`src/rtl/prog_tick_counter.sv`:
```
// Programmable terminal-count tick generator: periodic or one-shot, with sticky done.
// Optional macro TICKCNT_PRESCALE_EN adds a tick_in strobe gating every advance cycle.
module prog_tick_counter #(
    parameter int WIDTH         = 7,
    parameter int DEFAULT_LIMIT = 100
) (
    input  logic             clk,
    input  logic             rst,
    input  logic             en,
    input  logic             start,
    input  logic             mode,
    input  logic             clr,
    input  logic             load,
    input  logic [WIDTH-1:0] limit_in,
    input  logic             done_ack,
`ifdef TICKCNT_PRESCALE_EN
    input  logic             tick_in,
`endif
    output logic             tick,
    output logic             busy,
    output logic             done,
    output logic [WIDTH-1:0] count,
    output logic [WIDTH-1:0] limit
);

    typedef enum logic [1:0] {IDLE, RUN, HALT} state_t;

    state_t state;
    logic   one_shot;
    logic   advance;
    logic   terminal;

`ifdef TICKCNT_PRESCALE_EN
    assign advance = (state == RUN) && en && tick_in;
`else
    assign advance = (state == RUN) && en;
`endif
    // >= (not ==) so a limit lowered below the running count still terminates
    assign terminal = advance && (count >= limit);

    always_ff @(posedge clk) begin
        if (rst) begin
            state    <= IDLE;
            count    <= '0;
            tick     <= 1'b0;
            busy     <= 1'b0;
            done     <= 1'b0;
            limit    <= WIDTH'(DEFAULT_LIMIT);
            one_shot <= 1'b0;
        end else begin
            // load is independent of the state machine; compare above sees the old limit
            if (load)
                limit <= limit_in;

            if (clr) begin
                state <= IDLE;
                count <= '0;
                tick  <= 1'b0;
                busy  <= 1'b0;
                done  <= 1'b0;
            end else if (start) begin
                state    <= RUN;
                count    <= '0;
                tick     <= 1'b0;
                busy     <= 1'b1;
                one_shot <= mode;
                if (done_ack)
                    done <= 1'b0;
            end else if (terminal) begin
                count <= '0;
                tick  <= 1'b1;
                done  <= 1'b1;
                if (one_shot) begin
                    state <= HALT;
                    busy  <= 1'b0;
                end
            end else begin
                if (advance)
                    count <= count + 1'b1;
                tick <= 1'b0;
                if (done_ack)
                    done <= 1'b0;
            end
        end
    end

endmodule

```
`config.mk`:
```
export PLATFORM = ihp-sg13g2
export DESIGN_NAME = prog_tick_counter
export DESIGN_NICKNAME = d
export VERILOG_FILES = /design/src/rtl/prog_tick_counter.sv
export SDC_FILE = /design/constraint.sdc
export NUM_CORES = 1
export LEC_CHECK = 0
export BUFFER_PORTS_ARGS = -buffer_cell sg13g2_buf_2
export CAP_MARGIN = 20
export CELL_PAD_IN_SITES_DETAIL_PLACEMENT = 2
export CELL_PAD_IN_SITES_GLOBAL_PLACEMENT = 2
export CORE_MARGIN = 24
export CORE_UTILIZATION = 35
export CTS_CLUSTER_DIAMETER = 40
export DETAILED_ROUTE_END_ITERATION = 16
export GPL_ROUTABILITY_DRIVEN = 0
export PLACE_DENSITY = 0.83
export SLEW_MARGIN = 20
export SYNTH_ARGS = -nofsm -noshare
export SYNTH_HDL_FRONTEND = slang
export SYNTH_SLANG_ARGS = --single-unit
```
`constraint.sdc`:
```
create_clock -name clk -period 2.1 [get_ports clk]
set_input_delay 0.105 -clock clk [delete_from_list [all_inputs] [get_ports clk]]
set_output_delay 0.105 -clock clk [all_outputs]
set_load 0.005 [all_outputs]
```
==> summary.log, run 1 <==
qor: critical_path.timing.critical_path.from_type register
qor: logic_synthesis.yosys_warnings 1
qor: pwr.power_frac_seq 0.744
qor: pwr.power.share.combinational 0.065
qor: route.post-route-drc-count 0
qor: worst_hold_path.hold_class primary input to register
qor: cts.ctsResizeCount 0
qor: route.drt_pass1_iterations 3
qor: pwr.p_switching 103 µW
qor: route.via_count 753
qor: grt.metal4_usage 0
qor: sta.finalWorstSetupSlack 0.873 ns
qor: sta.drv_fanout 0
qor: route.initialDrtViolationCount 46
qor: run_status.run_status completed
qor: logic_synthesis.synth_area 0.00169 mm²
qor: logic_synthesis.synthMuxAreaShare 0.0428
qor: pwr.switching_share 0.155
qor: cts.cts.root.buffer_cell buf_2
qor: cts.path_clk_slew 0.06 ns
qor: critical_path.timing.setup.critical_path_class register to register
qor: pwr.clock_power_share 0.191
qor: logic_synthesis.ys_types 24
qor: floorplan.floorplan.rows 17
qor: grt.grt_start_max_net_pins 9
qor: grt.vias_in_the_first_global_route 896
qor: logic_synthesis.yosys_most_used_dff dfrbpq_1
qor: grt.globalRoutemetal2Util 0.114
qor: cts.cts_setup_buffers 0
qor: grt.grt_pass1_wl 6130 µm
qor: critical_path.endpoint_kind register
qor: sta.finalWorstPathRequiredPeriod 1.23 ns
qor: pwr.intPower 564 µW
qor: floorplan.tapcell.inserted 0
qor: pwr.power.ir.vdd_worst 2.07 mV
qor: cts.cts_buffers 5
qor: cts.htree_levels 2
qor: place.dp_slack 0.896 ns
qor: pwr.power_leakage 0.146 µW
qor: route.antenna_violating_nets_post_route 0
qor: logic_synthesis.post_synth_and_or_nand_nor_area_fraction 0.232
qor: cells_and_area.share_of_the_core_filled_with_cells 0.486
qor: logic_synthesis.synth.ff_latch_count 19
qor: grt.grt_remaining_overflow 0
qor: sta.finalSetupViolCount 0
qor: sta.clock-skew-final 0.00999 ns
qor: critical_path.worst_ep_arrival_time 1.29 ns
qor: cts.cts_hold_repair.buffers 0
qor: logic_synthesis.synth-compound-area-share 0.0921
qor: sta.timing.slew.headroom 0.859
qor: logic_synthesis.synth_sequential_area_ratio 0.549
qor: floorplan.die_width 118 µm
qor: cts.cts_tree done
qor: cts.cts.sinks 19
qor: floorplan.fp.dieArea 0.0138 mm²
qor: pwr.power.density_cell_area 309 mW/mm²
qor: logic_synthesis.synth_xor_xnor_area_share 0.0514
qor: sta.worst_hold_slack 0.0806 ns
qor: grt.grtUsageTotal 0.0423
qor: grt.grt.metal3_usage 0.0614
qor: logic_synthesis.post_synth.cell_area_avg 17.1 µm²
qor: sta.max_slew.worst_pin.slew 0.354 ns
qor: cells_and_area.diodes 0
qor: sta.post-route-period-util 0.584
qor: floorplan.floorplan.initialDensity 0.382
qor: floorplan.io_pins 32
qor: critical_path.worstPathRequired 2.16 ns
qor: cells_and_area.area_delta_synth_final 27.3%
qor: sta.setup_tns 0 ns
qor: sta.max_clock_freq 815 MHz
qor: job.maxCapViolations 0
qor: critical_path.timing.reg2reg.setup_slack 0.87 ns
qor: place.port_buffers 31
qor: route.vias_per_cell 4.89
qor: grt.antenna_found_initial 0
qor: route.wire_length_after_detailed_routing 3770 µm
qor: cts.cts_buffer_depth 2
qor: floorplan.coreArea 0.00444 mm²
qor: sta.timing_hold_violations_final 0
qor: cells_and_area.finish.net_count 170
qor: cells_and_area.share_of_layout_cells_above_drive_strength_1 0.240
qor: critical_path.cp_max_fo 7
qor: floorplan.die_height 118 µm
qor: route.post_drt_wl_per_cell 24.5 µm
qor: sta.grt_setup_unrepaired false
qor: place.place.detailed.hpwl 3150 µm
qor: sta.final_max_slew_viol_count 0
qor: grt.gr_busiest_metal Metal2
qor: logic_synthesis.synthCells 99
qor: logic_synthesis.dominant_combinational_cell_family_by_area_after_synthesis simple AND/OR/NAND/NOR gates
qor: cts.clk_latency 0.20 ns
## cells by family after synthesis
| family | Yosys count |
|---|---|
| AO/OA/AOI/OAI | 15 |
| XOR/XNOR | 6 |
| buffers and inverters | 8 |
| flip-flops | 19 |
| multiplexers | 4 |
| other | 1 |
| AND/OR/NAND/NOR | 46 |
## worst max-delay path, cell delays in order (launching register included)
cell      delay, ns
dfrbpq_1       0.22
nand3b_1       0.23
a21oi_2        0.10
o21ai_1        0.10
o21ai_1        0.32
nor2_1         0.12
## state kept, by name, indices dropped and copies added (netlist names)
register	count
state	2
limit	7
done	1
tick	1
one_shot	1
count	7
## through the flow
| step | total power (µW) | area [µm²] | std cells |
|---|---|---|---|
| after floorplan | 526 | 1830 | 117 |
| after global placement | 546 | 2110 | 148 |
| after detailed placement | 548 | 2110 | 148 |
| after CTS | 674 | 2160 | 154 |
| after global routing | 698 | 2160 | 154 |
| final | 667 | 2160 | 154 |
## power by group through the flow
stage               registers [µW]  logic [µW]  clock network, µW
floorplan                      503        23.3                  0
global placement               504        42.1                  0
detailed placement             505        43.7                  0
CTS                            496        43.9                134
global route                   496        49.5                152
finish                         496        43.4                127
## layout by cell type (no fill, tap or decap), types with 2 or more instances in the layout
cell type	Yosys	layout
a21o_1	2	2
a21oi_1	7	7
and2_1	2	2
buf_1	2	2
buf_2	0	36
dfrbpq_1	19	19
inv_1	6	7
mux2_1	4	4
nand2_1	7	7
nand2b_1	10	10
nand4_1	2	2
nor2_1	11	11
nor2b_1	5	5
nor3_1	3	3
o21ai_1	3	3
or2_1	3	3
tiehi	1	19
xnor2_1	5	5
## layer usage
layer / vias to the layer above / wire length (µm)
Metal4: 0 / 17
Metal2: 321 / 2250
Metal1: 430 / -
Metal3: 2 / 1510
Metal5: - / 0
## cell usage after synthesis, types with 2 or more instances
| cell | count | share of area |
|---|---|---|
| a21o_1 | 2 | 0.015 |
| a21oi_1 | 7 | 0.037 |
| and2_1 | 2 | 0.011 |
| buf_1 | 2 | 0.0086 |
| dfrbpq_1 | 19 | 0.55 |
| inv_1 | 6 | 0.019 |
| mux2_1 | 4 | 0.043 |
| nand2_1 | 7 | 0.030 |
| nand2b_1 | 10 | 0.054 |
| nand4_1 | 2 | 0.013 |
| nor2_1 | 11 | 0.047 |
| nor2b_1 | 5 | 0.027 |
| nor3_1 | 3 | 0.016 |
| o21ai_1 | 3 | 0.016 |
| or2_1 | 3 | 0.016 |
| xnor2_1 | 5 | 0.043 |
## area by class of cell
cell class	count	area (µm²)
Clock buffer	5	45.4
Sequential cell	19	931
Fill cell	303	2280
Multi-Input combinational cell	71	709
Clock inverter	1	5.44
Tie cell	19	138
Timing Repair Buffer	33	296
Inverter	6	32.7
## path summary, 6_finish.rpt
| kind | from | end | depth (start not counted) |
|---|---|---|---|
| setup / recovery | state[0]$_SDFFE_PP0P_ | count[4]$_SDFFE_PP0P_ | 5 |
| hold / removal | limit_in[4] | limit[4]$_SDFFE_PP0P_ | 3 |
| hold reg to reg | state[1]$_SDFFE_PP0P_ | state[1]$_SDFFE_PP0P_ | 1 |
| setup reg to reg | state[0]$_SDFFE_PP0P_ | count[4]$_SDFFE_PP0P_ | 5 |
Power figures use the tool's default switching activity.
==> run 2: changes to the inputs <==
ABC_AREA = 1   (was not set)
CORE_ASPECT_RATIO = 0.75   (was not set)
CORE_UTILIZATION = 28   (was 35)
PLACE_DENSITY = 0.74   (was 0.83)
clock period = 1 ns   (was 2.1 ns; I/O delays follow)
==> run 2 against run 1 <==
  * The flow now finishes with violations (negative setup slack)
  * Worst setup slack lost 0.99 ns
  * Total power grew 130%
  * Final area grew 14%
  * Worst hold slack lost 0.053 ns
  * Routed wire length grew 29%
  * Critical endpoint is now count[6]$_SDFFE_PP0P_
  * Largest power group unchanged
==> summary.log, run 2 <==
qor: logic_synthesis.synthCells 108
qor: floorplan.floorplan.rows 16
qor: place.place.detailed.hpwl 3490 µm
qor: critical_path.timing.setup.critical_path_class register to register
qor: route.wire_length_after_detailed_routing 4860 µm
qor: route.initialDrtViolationCount 46
qor: cts.htree_levels 2
qor: cts.clk_latency 0.19 ns
qor: cts.cts_buffers 5
qor: cells_and_area.diodes 0
qor: floorplan.die_height 114 µm
qor: cells_and_area.finish.cell_count_without_fillers 186
qor: route.drt_pass1_iterations 4
qor: logic_synthesis.synth_largest_type_area_fraction 0.566
qor: sta.max_clock_freq 892 MHz
qor: critical_path.worstPathRequired 1.06 ns
qor: grt.vias_in_the_first_global_route 1043
qor: floorplan.die_width 137 µm
qor: cts.cts.sinks 19
qor: place.placed_cells 170
qor: route.antenna_violating_nets_post_route 0
qor: sta.timing.slew.headroom 0.935
qor: floorplan.fp.dieArea 0.0156 mm²
qor: grt.grt_pass1_wl 6800 µm
qor: cells_and_area.area_delta_synth_final 49.5%
qor: critical_path.reg2reg_depth 9
qor: critical_path.worst_ep_arrival_time 1.18 ns
qor: cts.cts.root.buffer_cell buf_4
qor: pwr.power_leakage 0.186 µW
qor: logic_synthesis.synth_sequential_area_ratio 0.566
qor: sta.finalSetupViolCount 6
qor: route.post-route-drc-count 0
qor: floorplan.tapcell.inserted 0
qor: cells_and_area.most_frequent_cells_in_the_layout 34 x buf_2, 20 x buf_1, 19 x tiehi
qor: pwr.power.ir.vdd_worst 3.18 mV
qor: job.maxCapViolations 0
qor: grt.antenna_found_initial 0
qor: critical_path.endpoint_kind register
qor: logic_synthesis.yosys-top-cells-count 21 x inv_1, 19 x dfrbpq_1, 14 x nor2_1
qor: floorplan.coreArea 0.00534 mm²
qor: sta.post-route-period-util 1.12
qor: logic_synthesis.yosys-top-cells-area dfrbpq_1 57%, inv_1 6.9%, a21oi_1 6.6%, nor2_1 6.2%, nand2_1 4.4%
qor: critical_path.reg2reg_to count[6]$_SDFFE_PP0P_
qor: critical_path.timing.critical_path.from_type register
qor: cts.cts_buffer_depth 2
qor: worst_hold_path.hold_start rst
qor: sta.timing_hold_violations_final 0
qor: logic_synthesis.post_synth.cell_area_avg 15.2 µm²
qor: logic_synthesis.synth.ff_latch_count 19
qor: critical_path.timing.reg2reg.setup_slack -0.12 ns
qor: sta.drv_fanout 0
qor: cells_and_area.finish.net_count 202
qor: pwr.power.density_cell_area 619 mW/mm²
qor: sta.clock-skew-final 0.00413 ns
qor: cts.path_clk_slew 0.04 ns
qor: logic_synthesis.yosys_most_used_dff dfrbpq_1
qor: worst_hold_path.hold_class primary input to register
qor: cells_and_area.final_common_cell buf_2
qor: sta.finalWorstPathRequiredPeriod 1.12 ns
qor: cells_and_area.largestRegisters count: 7 flops, limit: 7 flops, state: 2 flops
qor: sta.grt_setup_unrepaired true
qor: route.via_count 954
qor: run_status.run_status finished with violations
qor: cells_and_area.postLayoutCellArea 0.00246 mm²
qor: logic_synthesis.yosys_warnings 1
qor: sta.worst_hold_slack 0.0280 ns
qor: run_status.violated_checks negative setup slack
qor: place.detailed_place.area 0.00215 mm²
qor: grt.grt_start_max_net_pins 8
qor: critical_path.setup.worst_path.start state[1]$_SDFFE_PP0P_
qor: critical_path.reg_to_reg_critical_path_startpoint state[1]$_SDFFE_PP0P_
qor: cts.cts_tree done
qor: route.vias_per_cell 5.13
qor: sta.max_slew.worst_pin.slew 0.162 ns
qor: logic_synthesis.ys_types 19
qor: logic_synthesis.netlist.top_cell.by_area dfrbpq_1
qor: grt.grt_remaining_overflow 0
qor: route.post_drt_wl_per_cell 26.1 µm
qor: logic_synthesis.synth_area 0.00165 mm²
qor: grt.grtUsageTotal 0.0415
qor: cells_and_area.num-fill-cells 373
qor: critical_path.cp_max_fo 3
qor: floorplan.io_pins 32
qor: place.port_buffers 31
qor: sta.finalWorstSetupSlack -0.121 ns
qor: critical_path.worst_setup_path_endpoint count[6]$_SDFFE_PP0P_
qor: cells_and_area.share_of_layout_cells_above_drive_strength_1 0.446
qor: floorplan.floorplan.initialDensity 0.308
qor: sta.final_max_slew_viol_count 0
qor: logic_synthesis.synth.most_common_cell inv_1
run 2: cell types whose count changed after synthesis, moves of 4 or more:
cell / before / now
a21oi_1: 7 / 12
inv_1: 6 / 21
mux2_1: 4 / 0
nand2b_1: 10 / 0
nor2b_1: 5 / 0
nor3_1: 3 / 7
o21ai_1: 3 / 7
xnor2_1: 5 / 1
run 2: worst min path at each step:
stage	to	depth (start not counted)
after floorplan	one_shot$_SDFFE_PP0P_	1
after global placement	one_shot$_SDFFE_PP0P_	2
after detailed placement	one_shot$_SDFFE_PP0P_	2
after CTS	one_shot$_SDFFE_PP0P_	2
after global routing	one_shot$_SDFFE_PP0P_	2
final	one_shot$_SDFFE_PP0P_	2
run 2: power by group:
group	switching (µW)	internal (µW)	total, µW
Sequential	11.7	1050	1060
Clock	168	187	355
Combinational	61.4	47.3	109
Total	242	1280	1520
run 2: area by class of cell:
| type | instances | area (µm²) | area share |
|---|---|---|---|
| repair buffers | 55 | 477 | 0.194 |
| inverters | 23 | 152 | 0.0619 |
| clock inverters | 1 | 5.44 | 0.00221 |
| clock buffers | 5 | 72.6 | 0.0295 |
| multi-input cells | 64 | 668 | 0.271 |
| flip-flops and latches | 19 | 947 | 0.385 |
| tie cells | 19 | 138 | 0.0560 |
run 2: critical path, cell delays in order (launching register included):
cell and delay (ns):
dfrbpq_2 0.20, inv_4 0.03, nand3_1 0.14, nor2_2 0.12, nand2_2 0.07, nor2_2 0.07
inv_2 0.04, nor3_2 0.12, a21oi_1 0.10, nor2_1 0.09
run 2: what timing repair did:
item	4_1_cts	5_1_grt
pin swaps	3	10
hold buffers	0	0
setup buffers	6	7
resized for setup	11	32
endpoints found under the setup margin	8	10
run 2: metrics by stage:
stage,TNS [ns],power [µW],setup slack [ns],util
detailed placement,-0.109,1160,-0.102,0.403
global route,-0.974,1590,-0.223,0.461
floorplan,0,1100,0.0644,-
global placement,-0.00112,1160,-0.00112,0.403
CTS,0,1530,0.000255,0.436
finish,-0.472,1520,-0.121,0.461
run 2: cell families (layout without fill, tap and decap cells):
group | Yosys count | count (layout) | synth area share
and+or+nand+nor | 39 | 39 | 0.197
AOI/OAI and AO/OA | 24 | 24 | 0.139
buffers and inverters | 24 | 84 | 0.0849
DFF | 19 | 19 | 0.566
other | 1 | 19 | 0.00441
xor gates and xnor gates | 1 | 1 | 0.00882
run 2: metal layers:
layer   routed length [µm]  share of wire  track usage  up-vias
Metal4                  76          0.016            0        0
Metal3                2110           0.43       0.0689       14
Metal1                   -              -            -      499
Metal2                2670           0.55        0.101      441
Metal5                   0              0            0        -
==> run 3: changes to the inputs <==
CORE_ASPECT_RATIO = not set   (was 0.75)
==> run 3 against run 2 <==
  * The run still ends with negative setup slack unresolved
  * Non-clock buffer count down 3
  * Clock skew up 0.0016 ns
  * Clock power up 2%
  * Global-route usage down 0.37 points
  * Sequential cell count unchanged
  * Final cell count down 1.6%
  * Worst hold slack worse by 0.016 ns
  * First-iteration DRC count down 24%
  * Critical path depth unchanged
  * Die area down 0.48%
  * Final area down 2.3%
  * Register-to-register slack better by 0.08 ns
  * Critical path type unchanged
==> summary.log, run 3 (synthesis gave the netlist of run 2 again) <==
qor: run_status.violated_checks negative setup slack
qor: cts.clk_latency 0.19 ns
qor: grt.globalRoutemetal2Util 0.102
qor: pwr.power_leakage 0.194 µW
qor: grt.grt.metal3_usage 0.0547
qor: sta.worst_hold_slack 0.0119 ns
qor: sta.timing_hold_violations_final 0
qor: cells_and_area.finish.net_count 199
qor: pwr.post-layout-total-power 1520 µW
qor: route.initialDrtViolationCount 35
qor: cells_and_area.regArea 942 µm²
qor: worst_hold_path.hold_class primary input to register
qor: critical_path.timing.critical_path.from_type register
qor: floorplan.die_height 125 µm
qor: critical_path.timing.critical_path.mode_cell nor2_2
qor: sta.post-route-period-util 1.04
qor: cts.cts_buffer_depth 2
qor: grt.antenna_found_initial 0
qor: place.dp_slack -0.0891 ns
qor: critical_path.worst-path-buf-inv 2
qor: grt.metal4_usage 0
qor: route.antenna_violating_nets_post_route 0
qor: run_status.run_status finished with violations
qor: grt.grt_remaining_overflow 0
qor: sta.finalWorstSetupSlack -0.0370 ns
qor: critical_path.cp_max_fo 3
qor: job.maxCapViolations 0
qor: floorplan.die_width 125 µm
qor: floorplan.floorplan.initialDensity 0.300
qor: sta.drv_fanout 0
qor: sta.clock-skew-final 0.00574 ns
qor: place.port_buffers 31
qor: critical_path.cp_slowest_cell dfrbpq_2
qor: cts.path_clk_slew 0.04 ns
qor: sta.finalSetupViolCount 3
qor: grt.grt_start_max_net_pins 9
qor: sta.max_clock_freq 964 MHz
qor: cells_and_area.num-fill-cells 398
qor: cts.cts_tree done
qor: floorplan.fp.dieArea 0.0155 mm²
qor: critical_path.worstPathRequired 1.08 ns
qor: sta.max_slew.worst_pin.slew 0.162 ns
qor: grt.vias_in_the_first_global_route 937
qor: sta.timing.slew.headroom 0.936
qor: grt.grt_pass1_wl 6350 µm
qor: route.vias_per_cell 4.78
qor: critical_path.worst_ep_arrival_time 1.11 ns
qor: cts.cts_buffers 5
qor: cells_and_area.final_common_cell buf_2
qor: cells_and_area.largestRegisters count: 7 flops, limit: 7 flops, state: 2 flops
qor: route.post-route-drc-count 0
qor: critical_path.path_delay_family simple AND/OR/NAND/NOR gates
qor: cells_and_area.diodes 0
qor: floorplan.tapcell.inserted 0
qor: route.via_count 875
qor: route.post_drt_wl_per_cell 24.4 µm
qor: floorplan.coreArea 0.00548 mm²
qor: critical_path.timing.setup.critical_path_class register to register
qor: pwr.power.ir.vdd_worst 5.90 mV
qor: critical_path.max_incr_delay_on_cp 0.19 ns
qor: route.drt_pass1_iterations 4
qor: critical_path.crit_chain inv_4 > nand3_1 > nor2_2 > nand2_2 > nor2_2 > inv_2 > nor3_2 > xnor2_1 > nor2_1
qor: sta.grt_setup_unrepaired true
qor: floorplan.floorplan.rows 19
qor: cells_and_area.share_of_layout_cells_above_drive_strength_1 0.377
qor: pwr.power.density_cell_area 632 mW/mm²
qor: place.place.detailed.hpwl 3480 µm
qor: grt.grtUsageTotal 0.0378
qor: floorplan.io_pins 32
qor: cts.cts.root.buffer_cell buf_4
qor: cells_and_area.area_delta_synth_final 46.1%
qor: cts.htree_levels 2
qor: grt.gr_busiest_metal Metal2
qor: cells_and_area.multi_input_area 644 µm²
qor: cts.cts_hold_repair.buffers 0
qor: route.wire_length_after_detailed_routing 4460 µm
qor: sta.finalWorstPathRequiredPeriod 1.04 ns
qor: critical_path.endpoint_kind register
qor: cells_and_area.most_frequent_cells_in_the_layout 31 x buf_2, 19 x inv_1, 19 x tiehi, 19 x buf_1, 13 x dfrbpq_1
qor: sta.final_max_slew_viol_count 0
qor: cts.cts.sinks 19
-- run 3: cell types whose count changed in the layout (fill, tap and decap cells not counted), sizes merged --
cell / before / now
buf: 60 / 57
-- run 3: layer usage --
metal,wire [µm],vias to the layer above
Metal1,-,494
Metal2,2770,375
Metal3,1660,6
Metal4,33,0
Metal5,0,-
-- run 3: power breakdown --
| group | internal (µW) | total (µW) | switching (µW) |
|---|---|---|---|
| registers | 1040 | 1050 | 11.0 |
| clock network | 187 | 363 | 176 |
| logic | 45.4 | 101 | 55.4 |
-- run 3: cell type report --
type,instances,area share
multi-input cells,64,0.268
inverters,23,0.0604
tie cells,19,0.0574
clock inverters,1,0.00226
repair buffers,52,0.190
flip-flops and latches,19,0.392
clock buffers,5,0.0302
-- run 3: worst paths after layout --
| check | start | end | slack [ns] | depth (start not counted) |
|---|---|---|---|---|
| hold reg to reg | one_shot$_SDFFE_PP0P_ | one_shot$_SDFFE_PP0P_ | 0.29 | 2 |
| hold / removal | load | limit[1]$_SDFFE_PP0P_ | 0.01 | 2 |
| setup reg to reg | state[1]$_SDFFE_PP0P_ | count[5]$_SDFFE_PP0P_ | -0.04 | 9 |
| setup / recovery | state[1]$_SDFFE_PP0P_ | count[5]$_SDFFE_PP0P_ | -0.04 | 9 |
-- run 3: per-stage QoR --
| step | TNS (ns) | util | cell area [µm²] | std cells |
|---|---|---|---|---|
| floorplan | 0 | - | 1780 | 126 |
| global placement | -0.188 | 0.389 | 2130 | 167 |
| detailed placement | -0.471 | 0.389 | 2130 | 167 |
| CTS | 0 | 0.421 | 2310 | 178 |
| global route | -0.493 | 0.439 | 2400 | 183 |
| finish | -0.0710 | 0.439 | 2400 | 183 |
-- run 3: repair_timing --
item                       in CTS  in global routing
setup buffers                   5                  5
pin swaps                       1                  2
setup endpoints to repair       8                  9
resized for setup              12                 15
